This run uses the IHP SG13G2 PDK with a modified .lib file. The gates' delay, capacitance and power values were changed, so the results differ from those of the original IHP SG13G2. The other PDK files (.lef, .gds, wire RC) are unchanged.

<file path="src/rtl/mem_iface_pkg.sv">
// mem_iface_pkg: shared state encoding and default sizing for the memory interface.
package mem_iface_pkg;
    typedef enum logic [1:0] {IDLE, BUSY, ABORT} state_t;
    localparam int DEF_WIDTH    = 32;
    localparam int DEF_MAX_WAIT = 15;
endpackage

</file>
<file path="src/rtl/mem_iface.sv">
// mem_iface: MAR/MDR/read-buffer datapath with a request/ack handshake to external memory.
module mem_iface
    import mem_iface_pkg::*;
#(
    parameter int WIDTH    = DEF_WIDTH,
    parameter int MAX_WAIT = DEF_MAX_WAIT
) (
    input  logic             clk,
    input  logic             rst,
    input  logic             MARWr,
    input  logic             MDRWr,
    input  logic             MDRSrc,
    input  logic             MDROe,
    input  logic             MemRd,
    input  logic             MemWr,
    input  logic             MemOe,
    input  logic [WIDTH-1:0] BusIn,
    output logic [WIDTH-1:0] BusOut,
    output logic             BusOutEn,
    output logic             Busy,
    output logic             Err,
    output logic [WIDTH-1:0] MemAddr,
    output logic [WIDTH-1:0] MemWData,
    input  logic [WIDTH-1:0] MemRData,
    output logic             MemReq,
    output logic             MemWe,
    input  logic             MemAck
);
    localparam int CW = $clog2(MAX_WAIT + 1);

    state_t state, state_n;
    logic [WIDTH-1:0] mar, mdr, rdbuf;
    logic [CW-1:0] cnt;
    logic we, req, legal, start, done, timeout;

    always_comb begin
        req     = (state == IDLE) && (MemRd || MemWr);
        legal   = (MemRd ^ MemWr) && (mar[1:0] == 2'b00);
        start   = req && legal;
        done    = (state == BUSY) && MemAck;
        timeout = (state == BUSY) && !MemAck && (cnt == CW'(MAX_WAIT - 1));
        state_n = (state == IDLE) ? (start ? BUSY : IDLE) :
                  (state == BUSY) ? (done ? IDLE : timeout ? ABORT : BUSY) : IDLE;
    end

    always_ff @(posedge clk or posedge rst) begin
        if (rst) state <= IDLE;
        else     state <= state_n;
    end

    always_ff @(posedge clk or posedge rst) begin
        if (rst) begin
            mar   <= '0;
            mdr   <= '0;
            rdbuf <= '0;
            cnt   <= '0;
            we    <= 1'b0;
            Err   <= 1'b0;
        end else begin
            if (MARWr) mar <= BusIn;
            // MDR takes the pre-edge read buffer even when a read completes this cycle
            if (MDRWr) mdr <= MDRSrc ? rdbuf : BusIn;
            if (done && !we) rdbuf <= MemRData;
            if (start) we <= MemWr;
            if (start) cnt <= '0;
            else if (state == BUSY && !MemAck) cnt <= cnt + 1'b1;
            Err <= Err | (req && !legal) | timeout | (MDROe && MemOe);
        end
    end

    assign Busy     = (state != IDLE);
    assign MemReq   = (state == BUSY);
    assign MemWe    = we;
    assign MemAddr  = mar;
    assign MemWData = mdr;
    assign BusOutEn = MDROe | MemOe;
    assign BusOut   = MDROe ? mdr : MemOe ? rdbuf : '0;
endmodule

</file>
<file path="config.mk">
export PLATFORM = ihp-sg13g2
export DESIGN_NAME = mem_iface
export DESIGN_NICKNAME = d
export VERILOG_FILES = /design/src/rtl/mem_iface_pkg.sv /design/src/rtl/mem_iface.sv
export SDC_FILE = /design/constraint.sdc
export NUM_CORES = 1
export LEC_CHECK = 0
export BUFFER_PORTS_ARGS = -buffer_cell sg13g2_buf_2
export CAP_MARGIN = 10
export CORE_MARGIN = 20
export CORE_UTILIZATION = 41
export CTS_BUF_LIST = sg13g2_buf_2
export CTS_CLUSTER_DIAMETER = 50
export CTS_CLUSTER_SIZE = 4
export DETAILED_ROUTE_END_ITERATION = 10
export LIB_FILES = /design/modified/sg13g2_stdcell_typ_1p20V_25C.lib
export PLACE_DENSITY_LB_ADDON = 0.25
export SETUP_SLACK_MARGIN = 0.5
export SLEW_MARGIN = 10
export SYNTH_ARGS = -nofsm -noshare
export SYNTH_HDL_FRONTEND = slang
export SYNTH_SLANG_ARGS = --single-unit
</file>
<file path="constraint.sdc">
create_clock -name clk -period 10.9 [get_ports clk]
set_clock_uncertainty 0.15 [all_clocks]
set_input_delay 1.09 -clock clk [delete_from_list [all_inputs] [get_ports clk]]
set_output_delay 1.09 -clock clk [all_outputs]
set_load 0.02 [all_outputs]
</file>
<file path="ihp-sg13g2_excerpts/config.mk">
# From ihp-sg13g2/config.mk (excerpt)
# The design's config.mk overrides what is set with ?=.
export DONT_USE_CELLS += \
sg13g2_lgcp_1 \
sg13g2_sighold \
sg13g2_slgcp_1 \
sg13g2_dfrbp_2
export IO_PLACER_V ?= Metal2
export IO_PLACER_H ?= Metal3
export CORE_MARGIN ?= 17.5
export PLACE_DENSITY ?= 0.65
export MIN_ROUTING_LAYER    ?= Metal2
export MAX_ROUTING_LAYER    ?= Metal5
</file>
<file path="ihp-sg13g2_excerpts/tech.lef">
# From ihp-sg13g2/lef/sg13g2_tech.lef (excerpt)
LAYER Metal1
  TYPE ROUTING ;
  DIRECTION HORIZONTAL ;
  PITCH 0.42 ;
  WIDTH 0.16 ;
END Metal1
LAYER Metal2
  TYPE ROUTING ;
  DIRECTION VERTICAL ;
  PITCH 0.48 ;
  WIDTH 0.20 ;
END Metal2
LAYER Metal3
  TYPE ROUTING ;
  DIRECTION HORIZONTAL ;
  PITCH 0.42 ;
  WIDTH 0.20 ;
END Metal3
LAYER Metal4
  TYPE ROUTING ;
  DIRECTION VERTICAL ;
  PITCH 0.48 ;
  WIDTH 0.20 ;
END Metal4
LAYER Metal5
  TYPE ROUTING ;
  DIRECTION HORIZONTAL ;
  PITCH 0.42 ;
  WIDTH 0.20 ;
END Metal5
# From ihp-sg13g2/lef/sg13g2_stdcell.lef (excerpt)
SITE CoreSite
  CLASS CORE ;
  SIZE 0.48 BY 3.78 ;
END CoreSite
</file>
<file path="ihp-sg13g2_excerpts/setRC.tcl">
# From ihp-sg13g2/setRC.tcl (excerpt)
# kohm/um and pF/um, for estimates until the routed wires are extracted.
set_layer_rc -layer Metal2 -resistance 2.53519E-03 -capacitance 1.69121E-04
set_layer_rc -layer Metal3 -resistance 1.54329E-03 -capacitance 1.82832E-04
set_layer_rc -layer Metal4 -resistance 6.31424E-04 -capacitance 1.66454E-04
set_layer_rc -layer Metal5 -resistance 6.84051E-04 -capacitance 8.57431E-05
set_wire_rc -signal -resistance 2.07259E-03 -capacitance 1.73072E-04
set_wire_rc -clock -resistance 2.48603E-03 -capacitance 1.44812E-04
</file>
<file path="ihp-sg13g2_excerpts/modified/cells.lib">
/* modified .lib (not the original values) */
/* An excerpt, not the whole library; the values are the modified ones that the flow read. It holds,
   for a selection of cell families, the type with the most instances after synthesis of the first
   run. Some cells of the worst setup path after synthesis of the first run are included. Delay
   tables are given for some arcs of that path, cut to the rows and columns near its slews and
   loads. Further tables are examples, with their first few index points only. Other cells,
   attributes and tables are omitted. */
/* /design/modified/sg13g2_stdcell_typ_1p20V_25C.lib (modified) */
library (sg13g2_stdcell_typ_1p20V_25C) {
  delay_model : table_lookup;
  capacitive_load_unit (1,pf);
  leakage_power_unit : "1pW";
  time_unit : "1ns";
  voltage_unit : "1V";
  nom_voltage : 1.2;
  power_lut_template (POWER_7x7ds1) {
    variable_1 : input_transition_time;
    variable_2 : total_output_net_capacitance;
  }
  lu_table_template (TIMING_DELAY_7x7ds1) {
    variable_1 : input_net_transition;
    variable_2 : total_output_net_capacitance;
  }
  power_lut_template (passive_POWER_7x1ds1) {
    variable_1 : input_transition_time;
  }
  cell (sg13g2_a21oi_1) {
    area : 9.072;
    cell_leakage_power : 67.5414;
    pin (Y) {
      direction : "output";
      function : "!((A1*A2)+B1)";
      max_capacitance : 0.3;
      timing () {
        related_pin : "A1";
        timing_sense : negative_unate;
        timing_type : combinational;
        cell_rise (TIMING_DELAY_7x7ds1) {
          index_1 ("0.0186, 0.0966");
          index_2 ("0.001, 0.0234");
          values ( \
            "0.0750563, 0.285925", \
            "0.116236, 0.337859" \
          );
        }
      }
      internal_power () {
        related_pin : "B1";
        rise_power (POWER_7x7ds1) {
          index_1 ("0.0186, 0.0966");
          index_2 ("0.001, 0.0234, 0.039");
          values ( \
            "0.00130082, 0.00156036, 0.00153642", \
            "0.00126634, 0.00141601, 0.00144387" \
          );
        }
      }
    }
    pin (A1) {
      direction : "input";
      capacitance : 0.00340573;
    }
    pin (A2) {
      direction : "input";
      capacitance : 0.00344592;
    }
    pin (B1) {
      direction : "input";
      capacitance : 0.00325247;
    }
  }
  cell (sg13g2_and2_1) {
    area : 9.072;
    cell_leakage_power : 48.1635;
    pin (X) {
      direction : "output";
      function : "(A*B)";
      max_capacitance : 0.3;
      timing () {
        related_pin : "A";
        timing_sense : positive_unate;
        timing_type : combinational;
        cell_rise (TIMING_DELAY_7x7ds1) {
          index_1 ("0.0186, 0.0966, 0.174");
          index_2 ("0.001, 0.0234");
          values ( \
            "0.0689494, 0.140485", \
            "0.102427, 0.174975", \
            "0.124395, 0.197803" \
          );
        }
      }
    }
    pin (A) {
      direction : "input";
      capacitance : 0.00261884;
    }
    pin (B) {
      direction : "input";
      capacitance : 0.0026122;
    }
  }
  cell (sg13g2_buf_1) {
    area : 7.2576;
    cell_leakage_power : 47.4363;
    pin (X) {
      direction : "output";
      function : "A";
      max_capacitance : 0.3;
      timing () {
        related_pin : "A";
        timing_sense : positive_unate;
        timing_type : combinational;
        cell_rise (TIMING_DELAY_7x7ds1) {
          index_1 ("0.0186, 0.0966, 0.174");
          index_2 ("0.001, 0.0234, 0.039, 0.0648");
          values ( \
            "0.0651082, 0.151063, 0.208147, 0.302373", \
            "0.108696, 0.195489, 0.252666, 0.346744", \
            "0.135962, 0.22372, 0.280789, 0.375025" \
          );
        }
      }
    }
    pin (A) {
      direction : "input";
      capacitance : 0.00271607;
    }
  }
  cell (sg13g2_dfrbpq_1) {
    area : 48.9888;
    cell_leakage_power : 193.996;
    pin (Q) {
      direction : "output";
      function : "IQ";
      max_capacitance : 0.3;
      timing () {
        related_pin : "CLK";
        timing_sense : non_unate;
        timing_type : rising_edge;
        cell_rise (TIMING_DELAY_7x7ds1) {
          index_1 ("0.0186, 0.0966");
          index_2 ("0.001, 0.0234, 0.039");
          values ( \
            "0.146933, 0.208263, 0.24898", \
            "0.18225, 0.24412, 0.284946" \
          );
        }
      }
    }
    pin (CLK) {
      direction : "input";
      capacitance : 0.00387755;
      internal_power () {
        rise_power (passive_POWER_7x1ds1) {
          index_1 ("0.0186, 0.0966");
          values ( \
            "0.00629668, 0.00607648" \
          );
        }
      }
    }
    pin (D) {
      direction : "input";
      capacitance : 0.00198747;
    }
    pin (RESET_B) {
      direction : "input";
      capacitance : 0.00712132;
    }
    ff (IQ,IQN) {
      clear : "RESET_B'";
      clocked_on : "CLK";
      next_state : "D";
    }
  }
  cell (sg13g2_inv_1) {
    area : 5.4432;
    cell_leakage_power : 28.9815;
    pin (Y) {
      direction : "output";
      function : "!(A)";
      max_capacitance : 0.3;
      timing () {
        related_pin : "A";
        timing_sense : negative_unate;
        timing_type : combinational;
        cell_rise (TIMING_DELAY_7x7ds1) {
          index_1 ("0.0186, 0.0966, 0.174");
          index_2 ("0.001, 0.0234, 0.039");
          values ( \
            "0.0240607, 0.0993294, 0.14992", \
            "0.0466051, 0.149033, 0.20164", \
            "0.0578674, 0.188405, 0.247147" \
          );
        }
      }
    }
    pin (A) {
      direction : "input";
      capacitance : 0.0030395;
    }
  }
  cell (sg13g2_mux2_1) {
    area : 18.144;
    cell_leakage_power : 103.462;
    pin (X) {
      direction : "output";
      function : "(!S*A0)+(S*A1)";
      max_capacitance : 0.3;
      timing () {
        related_pin : "A0";
        timing_sense : positive_unate;
        timing_type : combinational;
        cell_rise (TIMING_DELAY_7x7ds1) {
          index_1 ("0.0186, 0.0966");
          index_2 ("0.001, 0.0234");
          values ( \
            "0.074652, 0.141382", \
            "0.108209, 0.175254" \
          );
        }
      }
      internal_power () {
        related_pin : "S";
        rise_power (POWER_7x7ds1) {
          index_1 ("0.0186, 0.0966, 0.174");
          index_2 ("0.001, 0.0234, 0.039");
          values ( \
            "0.00535529, 0.00557985, 0.00559607", \
            "0.0053014, 0.00551457, 0.00554903", \
            "0.005283, 0.00545439, 0.00549073" \
          );
        }
      }
    }
    pin (A0) {
      direction : "input";
      capacitance : 0.00408741;
    }
    pin (A1) {
      direction : "input";
      capacitance : 0.00424038;
    }
    pin (S) {
      direction : "input";
      capacitance : 0.00742396;
    }
  }
  cell (sg13g2_nand2_1) {
    area : 7.2576;
    cell_leakage_power : 29.2484;
    pin (Y) {
      direction : "output";
      function : "!(A*B)";
      max_capacitance : 0.3;
      timing () {
        related_pin : "B";
        timing_sense : negative_unate;
        timing_type : combinational;
        cell_fall (TIMING_DELAY_7x7ds1) {
          index_1 ("0.174, 0.3294, 0.6408");
          index_2 ("0.001, 0.0234");
          values ( \
            "0.0843272, 0.223849", \
            "0.10526, 0.282248", \
            "0.133066, 0.373116" \
          );
        }
      }
    }
    pin (A) {
      direction : "input";
      capacitance : 0.00303023;
    }
    pin (B) {
      direction : "input";
      capacitance : 0.00312703;
    }
  }
  cell (sg13g2_nor2_1) {
    area : 7.2576;
    cell_leakage_power : 54.7295;
    pin (Y) {
      direction : "output";
      function : "!(A+B)";
      max_capacitance : 0.3;
      timing () {
        related_pin : "A";
        timing_sense : negative_unate;
        timing_type : combinational;
        cell_rise (TIMING_DELAY_7x7ds1) {
          index_1 ("0.0186, 0.0966");
          index_2 ("0.001, 0.0234, 0.039");
          values ( \
            "0.070053, 0.288771, 0.438702", \
            "0.10957, 0.340747, 0.491182" \
          );
        }
      }
    }
    pin (A) {
      direction : "input";
      capacitance : 0.00431777;
    }
    pin (B) {
      direction : "input";
      capacitance : 0.00414507;
    }
  }
  cell (sg13g2_o21ai_1) {
    area : 9.072;
    cell_leakage_power : 44.324;
    pin (Y) {
      direction : "output";
      function : "!((A1+A2)*B1)";
      max_capacitance : 0.3;
      timing () {
        related_pin : "A2";
        timing_sense : negative_unate;
        timing_type : combinational;
        cell_rise (TIMING_DELAY_7x7ds1) {
          index_1 ("0.0186, 0.0966");
          index_2 ("0.001, 0.0234");
          values ( \
            "0.0935741, 0.346182", \
            "0.140636, 0.403187" \
          );
        }
      }
    }
    pin (A1) {
      direction : "input";
      capacitance : 0.00461902;
    }
    pin (A2) {
      direction : "input";
      capacitance : 0.00457662;
    }
    pin (B1) {
      direction : "input";
      capacitance : 0.00439719;
    }
  }
  cell (sg13g2_or2_2) {
    area : 10.8864;
    cell_leakage_power : 84.0595;
    pin (X) {
      direction : "output";
      function : "(A+B)";
      max_capacitance : 0.6;
      timing () {
        related_pin : "A";
        timing_sense : positive_unate;
        timing_type : combinational;
        cell_rise (TIMING_DELAY_7x7ds1) {
          index_1 ("0.0186, 0.0966, 0.174");
          index_2 ("0.001, 0.0468, 0.078");
          values ( \
            "0.110518, 0.22939, 0.301856", \
            "0.179483, 0.29963, 0.372067", \
            "0.226593, 0.350298, 0.422616" \
          );
        }
      }
    }
    pin (A) {
      direction : "input";
      capacitance : 0.00353677;
    }
    pin (B) {
      direction : "input";
      capacitance : 0.00328843;
    }
  }
  cell (sg13g2_xnor2_1) {
    area : 14.5152;
    cell_leakage_power : 79.8545;
    pin (Y) {
      direction : "output";
      function : "!(A^B)";
      max_capacitance : 0.3;
      timing () {
        related_pin : "A";
        timing_sense : non_unate;
        timing_type : combinational;
        cell_rise (TIMING_DELAY_7x7ds1) {
          index_1 ("0.0186, 0.0966");
          index_2 ("0.001, 0.0234, 0.039");
          values ( \
            "0.0707149, 0.24234, 0.359251", \
            "0.106519, 0.284158, 0.401543" \
          );
        }
      }
    }
    pin (A) {
      direction : "input";
      capacitance : 0.00843268;
    }
    pin (B) {
      direction : "input";
      capacitance : 0.00763247;
    }
  }
}
</file>
# results with the modified .lib
Yosys cells after proc, flatten, opt, wreduce, memory -nomap -nowiden
Index checks and enable logic that the tools add are counted.
{"block": "totals", "regBits": 104, "input_bits": 74}
{"block": "classes", "reduce_logical": 17, "bitwise": 5, "add_sub_neg": 1, "muxes": 10, "eq_ne": 2}
{"operator": "$mux W32", "n": 3}
{"operator": "$logic_and A1 B1 Y1", "n": 9}
{"operator": "$mux W2", "n": 4}
{"operator": "$mux W4", "n": 2}
{"operator": "$add A4 B1 Y4 const B", "n": 1}
{"operator": "$eq A4 B4 Y1 const B", "n": 1}
{"operator": "$logic_not A2 Y1", "n": 2}
{"operator": "$or A1 B1 Y1", "n": 4}
{"operator": "$reduce_bool A2 Y1", "n": 2}
{"operator": "$logic_not A1 Y1", "n": 3}
{"operator": "$eq A2 B1 Y1 const B", "n": 1}
{"operator": "$logic_or A1 B1 Y1", "n": 1}
{"operator": "$mux W1", "n": 1}
{"operator": "$xor A1 B1 Y1", "n": 1}

Depth between registers and ports, before layout
Gate-level depths: netlist of the first run.
{"block": "logic_depth", "word_depth": 7, "depth_mapped": 5, "depth_no_buf": 4}

Worst setup path before layout of the first run
No wires, ideal clock.
{"block": "synth_timing", "path_type": "input -> output", "from": "in MemOe", "to": "out BusOut[23]", "path_buffers": 2, "path_slack_ns": 7.750, "cell_stages": 4, "arrival_time_ns": 1.910, "cell_sequence": "buf_1 buf_1 nand2_1 o21ai_1"}
{"block": "synth_between", "elab_chain_cells": 2}
{"item": "start: declaration", "line": "mem_iface.sv:16", "source": "input logic MemOe,"}
{"item": "$mux W32 (2 in a row)", "line": "mem_iface.sv:77", "source": "assign BusOut = MDROe ? mdr : MemOe ? rdbuf : '0;"}
{"item": "end: declaration", "line": "mem_iface.sv:18", "source": "output logic [WIDTH-1:0] BusOut,"}
Every way passes these cells.

Worst setup path after layout of the first run
{"block": "layout_timing", "from": "in MDROe", "to": "out BusOut[2]"}
{"block": "layout_between", "elab_chain_cells": 1}
{"item": "start: declaration", "line": "mem_iface.sv:13", "source": "input logic MDROe,"}
{"item": "$mux W32", "line": "mem_iface.sv:77"}
Every way passes these cells.

Cells and area after synthesis of the first run, for the excerpt's cell types
{"cell": "dfrbpq_1", "n": 104, "area_um2": 5094.8}
{"cell": "nand2_1", "n": 66, "area_um2": 479.0}
{"cell": "a21oi_1", "n": 65, "area_um2": 589.7}
{"cell": "mux2_1", "n": 64, "area_um2": 1161.2}
{"cell": "nor2_1", "n": 39, "area_um2": 283.0}
{"cell": "o21ai_1", "n": 33, "area_um2": 299.4}
{"cell": "buf_1", "n": 16, "area_um2": 116.1}
{"cell": "xnor2_1", "n": 4, "area_um2": 58.1}
{"cell": "inv_1", "n": 4, "area_um2": 21.8}
{"cell": "or2_2", "n": 2, "area_um2": 21.8}
{"cell": "and2_1", "n": 1, "area_um2": 9.1}
{"cell": "types not in the excerpt (11)", "n": 62, "area_um2": 662.3}
{"cell": "total", "n": 460, "area_um2": 8796.2}

Worst setup path after synthesis of the first run, arc by arc
No wires, ideal clock.
{"block": "synth_path_start", "path_type": "input -> output", "port_arrival_ns": 1.0900}
{"cell": "buf_1", "arc": "A->X", "edges": "rise->rise", "input_transition_ns": 0.0000, "output_load_pF": 0.0213, "arc_delay_ns": 0.1325, "out_arrival_ns": 1.2225}
{"cell": "buf_1", "arc": "A->X", "edges": "rise->rise", "input_transition_ns": 0.1248, "output_load_pF": 0.0326, "arc_delay_ns": 0.2396, "out_arrival_ns": 1.4621}
{"cell": "nand2_1", "arc": "B->Y", "edges": "rise->fall", "input_transition_ns": 0.1851, "output_load_pF": 0.0043, "arc_delay_ns": 0.1069, "out_arrival_ns": 1.5690}
{"cell": "o21ai_1", "arc": "A2->Y", "edges": "fall->rise", "input_transition_ns": 0.0647, "output_load_pF": 0.0200, "arc_delay_ns": 0.3406, "out_arrival_ns": 1.9096}
{"block": "synth_capture", "arrival_time_ns": 1.9096, "required_ns": 9.6600, "path_slack_ns": 7.7504}

# results with the modified .lib
==> results.md, run 1 <==
* Vias per inst at 5.66
* Setup violators final at 0
* Mean Syn Cell Area at 19.1 um^2
* Routability cong. at 0.584
* DRT Wirelength at 20.0 mm
* Synth cell types at 22
* Largest stage delay, worst path at 0.32 ns
* Min-Delay Path Class: flop to flop
* Fin. Hold Viols at 0
* CP cell instances: buf_2 > buf_1 > buf_1 > buf_1 > buf_1 > nand2_1 > o21ai_1 > buf_2
* Register-to-register setup slack at 8.51 ns
* RR Startpoint: state[1]
* Sequential element share of the synthesized area at 0.579
* YS warnings at 1
* First-pass iteration count of the detailed router at 4
* R2R depth at 5
* Syn nets at 534
* I/O pin cnt at 175
* Period utilization at 0.370
* Number of CTS-inserted buffers at 17
* Capture point of the worst reg-to-reg path: rdbuf[8]
* Worst setup EP type: output pin
* Uppermost layer routed: Metal4
* DRT Metal2 WL at 10.3 mm
* Cell mode on critical path: buf_1
* Fraction of layout cells with a size suffix above 1 at 0.303
* Layout area overhead at 21.7%
* Initial Utilization at 0.420
* First-pass GRT wire length at 29.6 mm
* Overall power at 0.723 mW
* Die H at 186 um
* DR vias at 3866
* Largest net degree at the start of global routing at 17
* Status: complete, but fails checks
* Core Util, Final at 0.511
* Reg power frac at 0.574
* Final period demand of the worst path at 4.03 ns
* HPWL Detailed at 16.4 mm
* Core area at 21000 um^2
* Worst-Skew Late Latency at 0.55 ns
* Fin nets at 751
* Initial drt markers at 153
* FMAX at 0.248 GHz
* Area after DPL at 10500 um^2
* Post-CTS Hold Fix Bufs at 0
* Routed WL per cell at 29.3 um
* Slowest cell on the critical path: buf_1
* Die ar. at 34800 um^2
* RSZ-0062 raised after global routing: no
* Fin area at 10700 um^2
* Tot GR Track Use at 0.0774
* Critical Path Start Type: input port
* Metal3 Routed Length at 9.50 mm
* # resized after CTS at 0
* H-tree depth at 4
* N_taps at 0
* Clk sinks at 104
* Clock Power Share at 0.171
* Max FO, Critical Path at 8
* Maximum vdd drop at 0.524 mV
* Least-Margin Pin Slew at 0.553 ns
* Clock root cell: buf_2
* Failing checks: max-fanout violations
* NetSw at 0.276 mW
* Critical path origin: MDROe
* Clk slew on worst S/H paths at 0.13 ns
* Slew Limit Headroom at 0.779
* PD cells at 67.6 nW/um^2
* Most frequent cells in the layout: buf_2 (199), dfrbpq_1 (104), nand2_1 (66)
* Comb pwr share at 0.255
* Antenna cell count at 0
* Drt drc at 0
* Cell Int Power at 0.447 mW
* DR WL Metal4 at 171 um
* Maxcap violations at 0
* Arrival time worst endpoint at 2.79 ns
* Cells after Synth at 460
* Max Transition Viols Final at 0
* Most common cell after layout, fill and taps aside: buf_2
* Synthesized cell area at 8800 um^2
* FP Rows at 38
* Port bufs at 174
* Worst Path Class, Setup: input port to output pin
* Post-route ant nets at 0
* Max-fanout violation count at 1
* CTS tree: done
* Setup bufs post-CTS at 0
* Net Sw Frac at 0.381
* Flops & latches, synth at 104
* Initial antenna violation count at 0
* CTS max path bufs at 2
* Setup tns final at 0 ns
* Critical Path End: BusOut[2]
* Die Width at 186 um
* LEAKAGE at 484 nW
* Vias in the first global route at 4234
* Aggregate global routing overflow at 0
* Required @ worst endpoint at 9.66 ns
==> state kept, by name (all words and copies together), names as in the netlist <==
signal	cells
Err	1
rdbuf	32
cnt	4
MemWe	1
state	2
MemAddr	32
MemWData	32
==> cells in the mapped netlist <==
| cell type | number | area share |
|---|---|---|
| mux2_1 | 64 | 0.13 |
| a21oi_1 | 65 | 0.067 |
| nand2b_2 | 1 | 0.0017 |
| buf_2 | 14 | 0.014 |
| dfrbpq_1 | 104 | 0.58 |
| nor4_2 | 1 | 0.0025 |
| inv_1 | 4 | 0.0025 |
| and2_1 | 1 | 0.0010 |
| xnor2_1 | 4 | 0.0066 |
| or2_1 | 1 | 0.0010 |
| o21ai_1 | 33 | 0.034 |
| nand2b_1 | 4 | 0.0041 |
| nor3_2 | 3 | 0.0056 |
| nor2b_1 | 32 | 0.033 |
| nor3_1 | 1 | 0.0010 |
| buf_8 | 3 | 0.0080 |
| buf_1 | 16 | 0.013 |
| mux2_2 | 1 | 0.0023 |
| or2_2 | 2 | 0.0025 |
| a221oi_1 | 1 | 0.0017 |
| nor2_1 | 39 | 0.032 |
| nand2_1 | 66 | 0.054 |
==> logic make-up after synthesis <==
logic type,count (synthesis),synth area share
and+or+nand+nor,151,0.139
DFF,104,0.579
AOI/OAI and AO/OA,99,0.103
muxes,65,0.134
buffers and inverters,37,0.0382
xor gates and xnor gates,4,0.00660
==> how the worst min path moves through the flow <==
stage / from / endpoint / slack [ns] / cells past startpoint
CTS: MemAddr[22] / MemAddr[22] / 0.18 / 1
floorplan: rdbuf[0] / rdbuf[0] / 0.15 / 1
global route: MemAddr[17] / MemAddr[17] / 0.19 / 1
finish: MemAddr[22] / MemAddr[22] / 0.18 / 1
detailed placement: MemAddr[22] / MemAddr[22] / 0.15 / 1
global placement: MemAddr[21] / MemAddr[21] / 0.15 / 1
==> layout make-up <==
cell class                 instances  area [um^2]
multi-input combinational        319         3370
clock buffer                      25          227
inverter                           4         21.8
timing repair buffer             231         1990
fill                            1216        10300
sequential                       104         5090
==> critical path, delay by kind of cell <==
family | cells | cell delay (ns)
AO/OA/AOI/OAI | 1 | 0.09
buffers and inverters | 6 | 1.48
AND/OR/NAND/NOR | 1 | 0.12
==> layer usage <==
layer,up-vias,global-route usage
Metal1,2065,-
Metal2,1765,0.184
Metal3,36,0.131
Metal4,0,0
Metal5,-,0
==> through the flow <==
step	std cells	setup slack [ns]	hold WS (ns)
finish	683	6.87	0.176
global route	683	6.67	0.187
CTS	683	6.84	0.180
detailed placement	658	6.85	0.151
global placement	658	6.89	0.148
floorplan	460	6.60	0.151
==> power groups by stage <==
stage	registers (mW)	logic [mW]	clock network, mW
6_report	0.415	0.184	0.124
5_1_grt	0.424	0.205	0.139
3_5_place_dp	0.423	0.187	0
3_3_place_gp	0.421	0.184	0
2_1_floorplan	0.430	0.102	0
4_1_cts	0.416	0.188	0.127
Power figures use the tool's default switching activity.
==> run 2: changes to the inputs <==
Clock period 10.9 ns to 4.2 ns, I/O delays scaled along.
# results with the modified .lib
==> results.md, run 2 (synthesis results as in run 1) <==
* Overall power at 1.91 mW (was 0.723 mW)
* Least-Margin Pin Slew at 0.493 ns (was 0.553 ns)
* First-pass GRT wire length at 32.4 mm (was 29.6 mm)
* Vias in the first global route at 4585 (was 4234)
* Period utilization at 0.584
* DRT Wirelength at 21.4 mm (was 20.0 mm)
* Maxcap violations at 0 (unchanged)
* Worst Path Class, Setup: input port to output pin (unchanged)
* Clk sinks at 104 (unchanged)
* CP cell instances: buf_2 > buf_1 > buf_1 > buf_1 > nand2_1 > o21ai_1 > buf_2 (was buf_2 > buf_1 > buf_1 > buf_1 > buf_1 > nand2_1 > o21ai_1 > buf_2)
* CTS tree: done (unchanged)
* Max-fanout violation count at 1 (unchanged)
* RSZ-0062 raised after global routing: no (unchanged)
* Maximum vdd drop at 1.32 mV (was 0.524 mV)
* Post-route ant nets at 0 (unchanged)
* Clock root cell: buf_2 (unchanged)
* Die Width at 186 um (unchanged)
* Vias per inst at 5.58 (was 5.66)
* PD cells at 162 nW/um^2 (was 67.6 nW/um^2)
* Initial antenna violation count at 0 (unchanged)
* Clk slew on worst S/H paths at 0.11 ns (was 0.13 ns)
* H-tree depth at 4 (unchanged)
* Hold depth at 3 (was 1)
* # resized after CTS at 0 (unchanged)
* Setup violators final at 0 (unchanged)
* Post-CTS Hold Fix Bufs at 65 (was 0)
* Register-to-register setup slack at 2.19 ns (was 8.51 ns)
* DR WL Metal4 at 357 um (was 171 um)
* Setup tns final at 0 ns (unchanged)
* Largest stage delay, worst path at 0.31 ns (was 0.32 ns)
* Setup bufs post-CTS at 0 (unchanged)
* Antenna cell count at 0 (unchanged)
* CTS max path bufs at 2 (unchanged)
* Max FO, Critical Path at 8 (unchanged)
* Required @ worst endpoint at 3.63 ns (was 9.66 ns)
* Fillers at 1102 (was 1216)
* Min-Delay Path Class: input port to flop (was flop to flop)
* Initial Utilization at 0.420 (unchanged)
* Port bufs at 174 (unchanged)
* Most frequent cells in the layout: buf_2 (201), dfrbpq_1 (104), dlygate4sd3_1 (67) (was buf_2 (199), dfrbpq_1 (104), nand2_1 (66))
* Cell mode on critical path: buf_1 (unchanged)
* Worst setup EP type: output pin (unchanged)
* Slew Limit Headroom at 0.803 (was 0.779)
* Tot GR Track Use at 0.0830 (was 0.0774)
* Status: complete, but fails checks (unchanged)
* Max Transition Viols Final at 0 (unchanged)
* Hold path endpoint: state[1] (was MemAddr[22])
* Drt drc at 0 (unchanged)
* Fin cells at 752 (was 683)
* Capture point of the worst reg-to-reg path: rdbuf[12] (was rdbuf[8])
* Metal3 Routed Length at 9.81 mm (was 9.50 mm)
* LEAKAGE at 448 nW (was 484 nW)
* Core area at 21000 um^2 (unchanged)
* Fin. Hold Viols at 0 (unchanged)
* Worst Path Buf+Inv at 5 (was 6)
* Most common cell after layout, fill and taps aside: buf_2 (unchanged)
* Fraction of layout cells with a size suffix above 1 at 0.278 (was 0.303)
* Layout area overhead at 34.3% (was 21.7%)
* FMAX at 0.408 GHz
* R2R depth at 5 (unchanged)
* FP Rows at 38 (unchanged)
* Number of CTS-inserted buffers at 17 (unchanged)
* Failing checks: max-fanout violations (unchanged)
* Routability cong. at 0.577 (was 0.584)
* Largest net degree at the start of global routing at 17 (unchanged)
* Worst-Skew Late Latency at 0.53 ns (was 0.55 ns)
* Slowest cell on the critical path: buf_1 (unchanged)
* Routed WL per cell at 28.4 um (was 29.3 um)
* RR Startpoint: state[1] (unchanged)
* HPWL Detailed at 16.8 mm (was 16.4 mm)
* DRT Metal2 WL at 11.2 mm (was 10.3 mm)
* I/O pin cnt at 175 (unchanged)
* Critical Path Start Type: input port (unchanged)
* N_taps at 0 (unchanged)
* Aggregate global routing overflow at 0 (unchanged)
* DR vias at 4197 (was 3866)
* Initial drt markers at 183 (was 153)
* Worst Min Path Start: MemAck (was MemAddr[22])
* Die H at 186 um (unchanged)
* Fin nets at 820 (was 751)
* Die ar. at 34800 um^2 (unchanged)
* Arrival time worst endpoint at 1.88 ns (was 2.79 ns)
* Delay-heaviest family, CP: buffers and inverters (unchanged)
* Final period demand of the worst path at 2.45 ns
* Dpl cells at 660 (was 658)
* First-pass iteration count of the detailed router at 4 (unchanged)
==> run 2: cell count changes in the layout (fill, tap and decap cells not counted) <==
cell	delta
dlygate4sd3_1	+67
buf_2	+2
==> run 2: layout make-up <==
type	instances	area (um^2)	share of cell area
Sequential cell	104	5090	0.431
Inverter	4	21.8	0.00184
Clock buffer	25	227	0.0192
Multi-Input combinational cell	319	3370	0.285
Timing Repair Buffer	300	3100	0.263
==> run 2: worst max-delay path by stage <==
stage	to	from	cells past startpoint	slack, ns
after floorplan	Err	rst	1	0.57
after global placement	BusOut[3]	MDROe	7	1.84
after detailed placement	BusOut[30]	MDROe	7	1.79
after CTS	BusOut[30]	MDROe	7	1.78
after global routing	BusOut[27]	MDROe	7	1.62
final	BusOut[2]	MDROe	7	1.75
==> run 2: metal layers <==
layer / vias up / share of wire / GRT usage
Metal1: 2202 / - / -
Metal2: 1933 / 0.52 / 0.202
Metal3: 58 / 0.46 / 0.136
Metal4: 4 / 0.017 / 0.000523
Metal5: - / 0.0012 / 0
==> run 2: through the flow <==
stage / hold WS, ns / cell area (um^2) / worst slack (ns) / utilization
floorplan: 0.151 / 8800 / 0.566 / -
global placement: 0.149 / 10500 / 1.84 / 0.501
detailed placement: 0.151 / 10500 / 1.79 / 0.501
CTS: 0.0202 / 11800 / 1.78 / 0.562
global route: 0.0829 / 11800 / 1.62 / 0.564
finish: 0.140 / 11800 / 1.75 / 0.564
==> run 2: where the power goes <==
part           total (mW)  internal [mW]  switching, mW
clock               0.320         0.0640          0.256
combinational       0.512          0.183          0.329
sequential           1.08          0.932          0.146
==> run 2: worst min-delay path, stage by stage <==
cell and delay, ns:
buf_2 0.08, nor2_1 0.16, and2_1 0.12
==> run 3: changes to the inputs <==
Clock period 4.2 ns to 2.1 ns, I/O delays scaled along.
# results with the modified .lib
==> results.md, run 3 (synthesis results as in run 1) <==
* Status: complete, but fails checks (unchanged)
* Failing checks: max-fanout violations (unchanged)
* Number of CTS-inserted buffers at 17 (unchanged)
* Worst Path Class, Setup: input port to output pin (unchanged)
* Core area at 21000 um^2 (unchanged)
* DRT Wirelength at 22.5 mm (was 21.4 mm)
* Capture point of the worst reg-to-reg path: rdbuf[4] (was rdbuf[12])
* Register-to-register setup slack at 0.59 ns (was 2.19 ns)
* Worst setup EP type: output pin (unchanged)
* CTS max path bufs at 2 (unchanged)
* Die H at 186 um (unchanged)
* Most frequent cells in the layout: buf_2 (211), buf_1 (95), dlygate4sd3_1 (74) (was buf_2 (201), dfrbpq_1 (104), dlygate4sd3_1 (67))
* Fin nets at 883 (was 820)
* Maximum vdd drop at 5.02 mV (was 1.32 mV)
* Routability cong. at 0.582 (was 0.577)
* R2R depth at 5 (unchanged)
* Clk sinks at 104 (unchanged)
* Most common cell after layout, fill and taps aside: buf_2 (unchanged)
* Slew Limit Headroom at 0.801 (was 0.803)
* Core Util, Final at 0.602 (was 0.564)
* Tot GR Track Use at 0.0844 (was 0.0830)
* Antenna cell count at 0 (unchanged)
* Vias in the first global route at 4670 (was 4585)
* Worst-Skew Late Latency at 0.52 ns (was 0.53 ns)
* HPWL Detailed at 16.8 mm (about the same)
* Min-Delay Path Class: flop to flop (was input port to flop)
* Required @ worst endpoint at 1.74 ns (was 3.63 ns)
* Max FO, Critical Path at 6 (was 8)
* PD cells at 319 nW/um^2 (was 162 nW/um^2)
* I/O pin cnt at 175 (unchanged)
* Critical path origin: MDROe (unchanged)
* Port bufs at 174 (unchanged)
* Max Transition Viols Final at 0 (unchanged)
* Hold depth at 1 (was 3)
* FP Rows at 38 (unchanged)
* Initial antenna violation count at 0 (unchanged)
* H-tree depth at 4 (unchanged)
* Fin. Hold Viols at 0 (unchanged)
* Critical Path Start Type: input port (unchanged)
* LEAKAGE at 409 nW (was 448 nW)
* Clock root cell: buf_2 (unchanged)
* First-pass GRT wire length at 32.6 mm (was 32.4 mm)
* Vias per inst at 5.38 (was 5.58)
* Layout area overhead at 43.5% (was 34.3%)
* Initial drt markers at 164 (was 183)
* Least-Margin Pin Slew at 0.499 ns (was 0.493 ns)
* RR Startpoint: state[1] (unchanged)
* Clk slew on worst S/H paths at 0.12 ns (was 0.11 ns)
* Post-route ant nets at 0 (unchanged)
* N_taps at 0 (unchanged)
* Arrival time worst endpoint at 1.23 ns (was 1.88 ns)
* Critical Path End: BusOut[16] (was BusOut[2])
* Period utilization at 0.758
* Setup violators final at 0 (unchanged)
* FMAX at 0.628 GHz
* Die Width at 186 um (unchanged)
* Fillers at 1087 (was 1102)
* First-pass iteration count of the detailed router at 4 (unchanged)
* Largest net degree at the start of global routing at 17 (unchanged)
* RSZ-0062 raised after global routing: yes (was no)
* Die ar. at 34800 um^2 (unchanged)
* Drt drc at 0 (unchanged)
* CTS tree: done (unchanged)
* DR vias at 4388 (was 4197)
* Aggregate global routing overflow at 0 (unchanged)
* Setup tns final at 0 ns (unchanged)
* Initial Utilization at 0.420 (unchanged)
* Fraction of layout cells with a size suffix above 1 at 0.357 (was 0.278)
* Maxcap violations at 0 (unchanged)
* Max-fanout violation count at 1 (unchanged)
* Routed WL per cell at 27.6 um (was 28.4 um)
* Final period demand of the worst path at 1.59 ns
[run 3: cell count changes in the layout (fill, tap and decap cells not counted), moves of 3 or more]
cell           change
buf_2             +10
dlygate4sd3_1      +7
nand2_2           +25
dfrbpq_1          -38
nand2_1           -25
dfrbpq_2          +38
buf_8              +5
buf_1             +38
buf_4              +3
[run 3: through the flow]
| step | std cells | hold WS (ns) | cell area [um^2] | worst slack [ns] | power [mW] |
|---|---|---|---|---|---|
| 2_1_floorplan | 460 | 0.151 | 8800 | 0.710 | 2.75 |
| 3_3_place_gp | 674 | 0.149 | 10700 | 0.487 | 3.15 |
| 3_5_place_dp | 674 | 0.150 | 10700 | 0.431 | 3.19 |
| 4_1_cts | 774 | 0.0403 | 12100 | 0.501 | 3.87 |
| 5_1_grt | 815 | 0.138 | 12600 | 0.401 | 4.27 |
| 6_report | 815 | 0.176 | 12600 | 0.507 | 4.03 |
[run 3: timing repair]
item,in CTS,in global routing
setup buffers,2,40
hold buffers,73,1
endpoints found under the hold margin,105,2
resized for setup,7,66
pin swaps,4,22
endpoints found under the setup margin,14,39
[run 3: final cells by class]
class / count / area [um^2] / share of cell area
multi-input cells: 319 / 3460 / 0.274
clock buffers: 25 / 227 / 0.0180
repair buffers: 363 / 3750 / 0.297
inverters: 4 / 27.2 / 0.00216
flip-flops and latches: 104 / 5160 / 0.409
[run 3: how the worst min path moves through the flow]
stage	startpoint	to	slack (ns)
after global placement	MemAddr[13]	MemAddr[13]	0.15
final	MemAddr[4]	MemAddr[4]	0.18
after detailed placement	MemAddr[20]	MemAddr[20]	0.15
after floorplan	rdbuf[0]	rdbuf[0]	0.15
after global routing	MemRData[2]	rdbuf[2]	0.14
after CTS	MARWr	MemAddr[1]	0.04
[run 3: per-layer routing]
metal | up-vias | share of wire | GRT usage | routed length [um]
Metal1 | 2332 | - | - | -
Metal3 | 49 | 0.46 | 0.141 | 10400
Metal5 | - | 0.00022 | 0 | 5
Metal4 | 2 | 0.011 | 0.000915 | 237
Metal2 | 2005 | 0.52 | 0.202 | 11800
[run 3: power breakdown]
group | switching (mW) | internal (mW) | total, mW
registers | 0.267 | 1.90 | 2.16
clock network | 0.507 | 0.128 | 0.635
logic | 0.776 | 0.454 | 1.23
total | 1.55 | 2.48 | 4.03
[run 3: critical path, stage by stage]
cell	delay, ns
buf_2	0.17
buf_1	0.21
buf_1	0.22
nand2_1	0.11
o21ai_1	0.10
buf_2	0.20
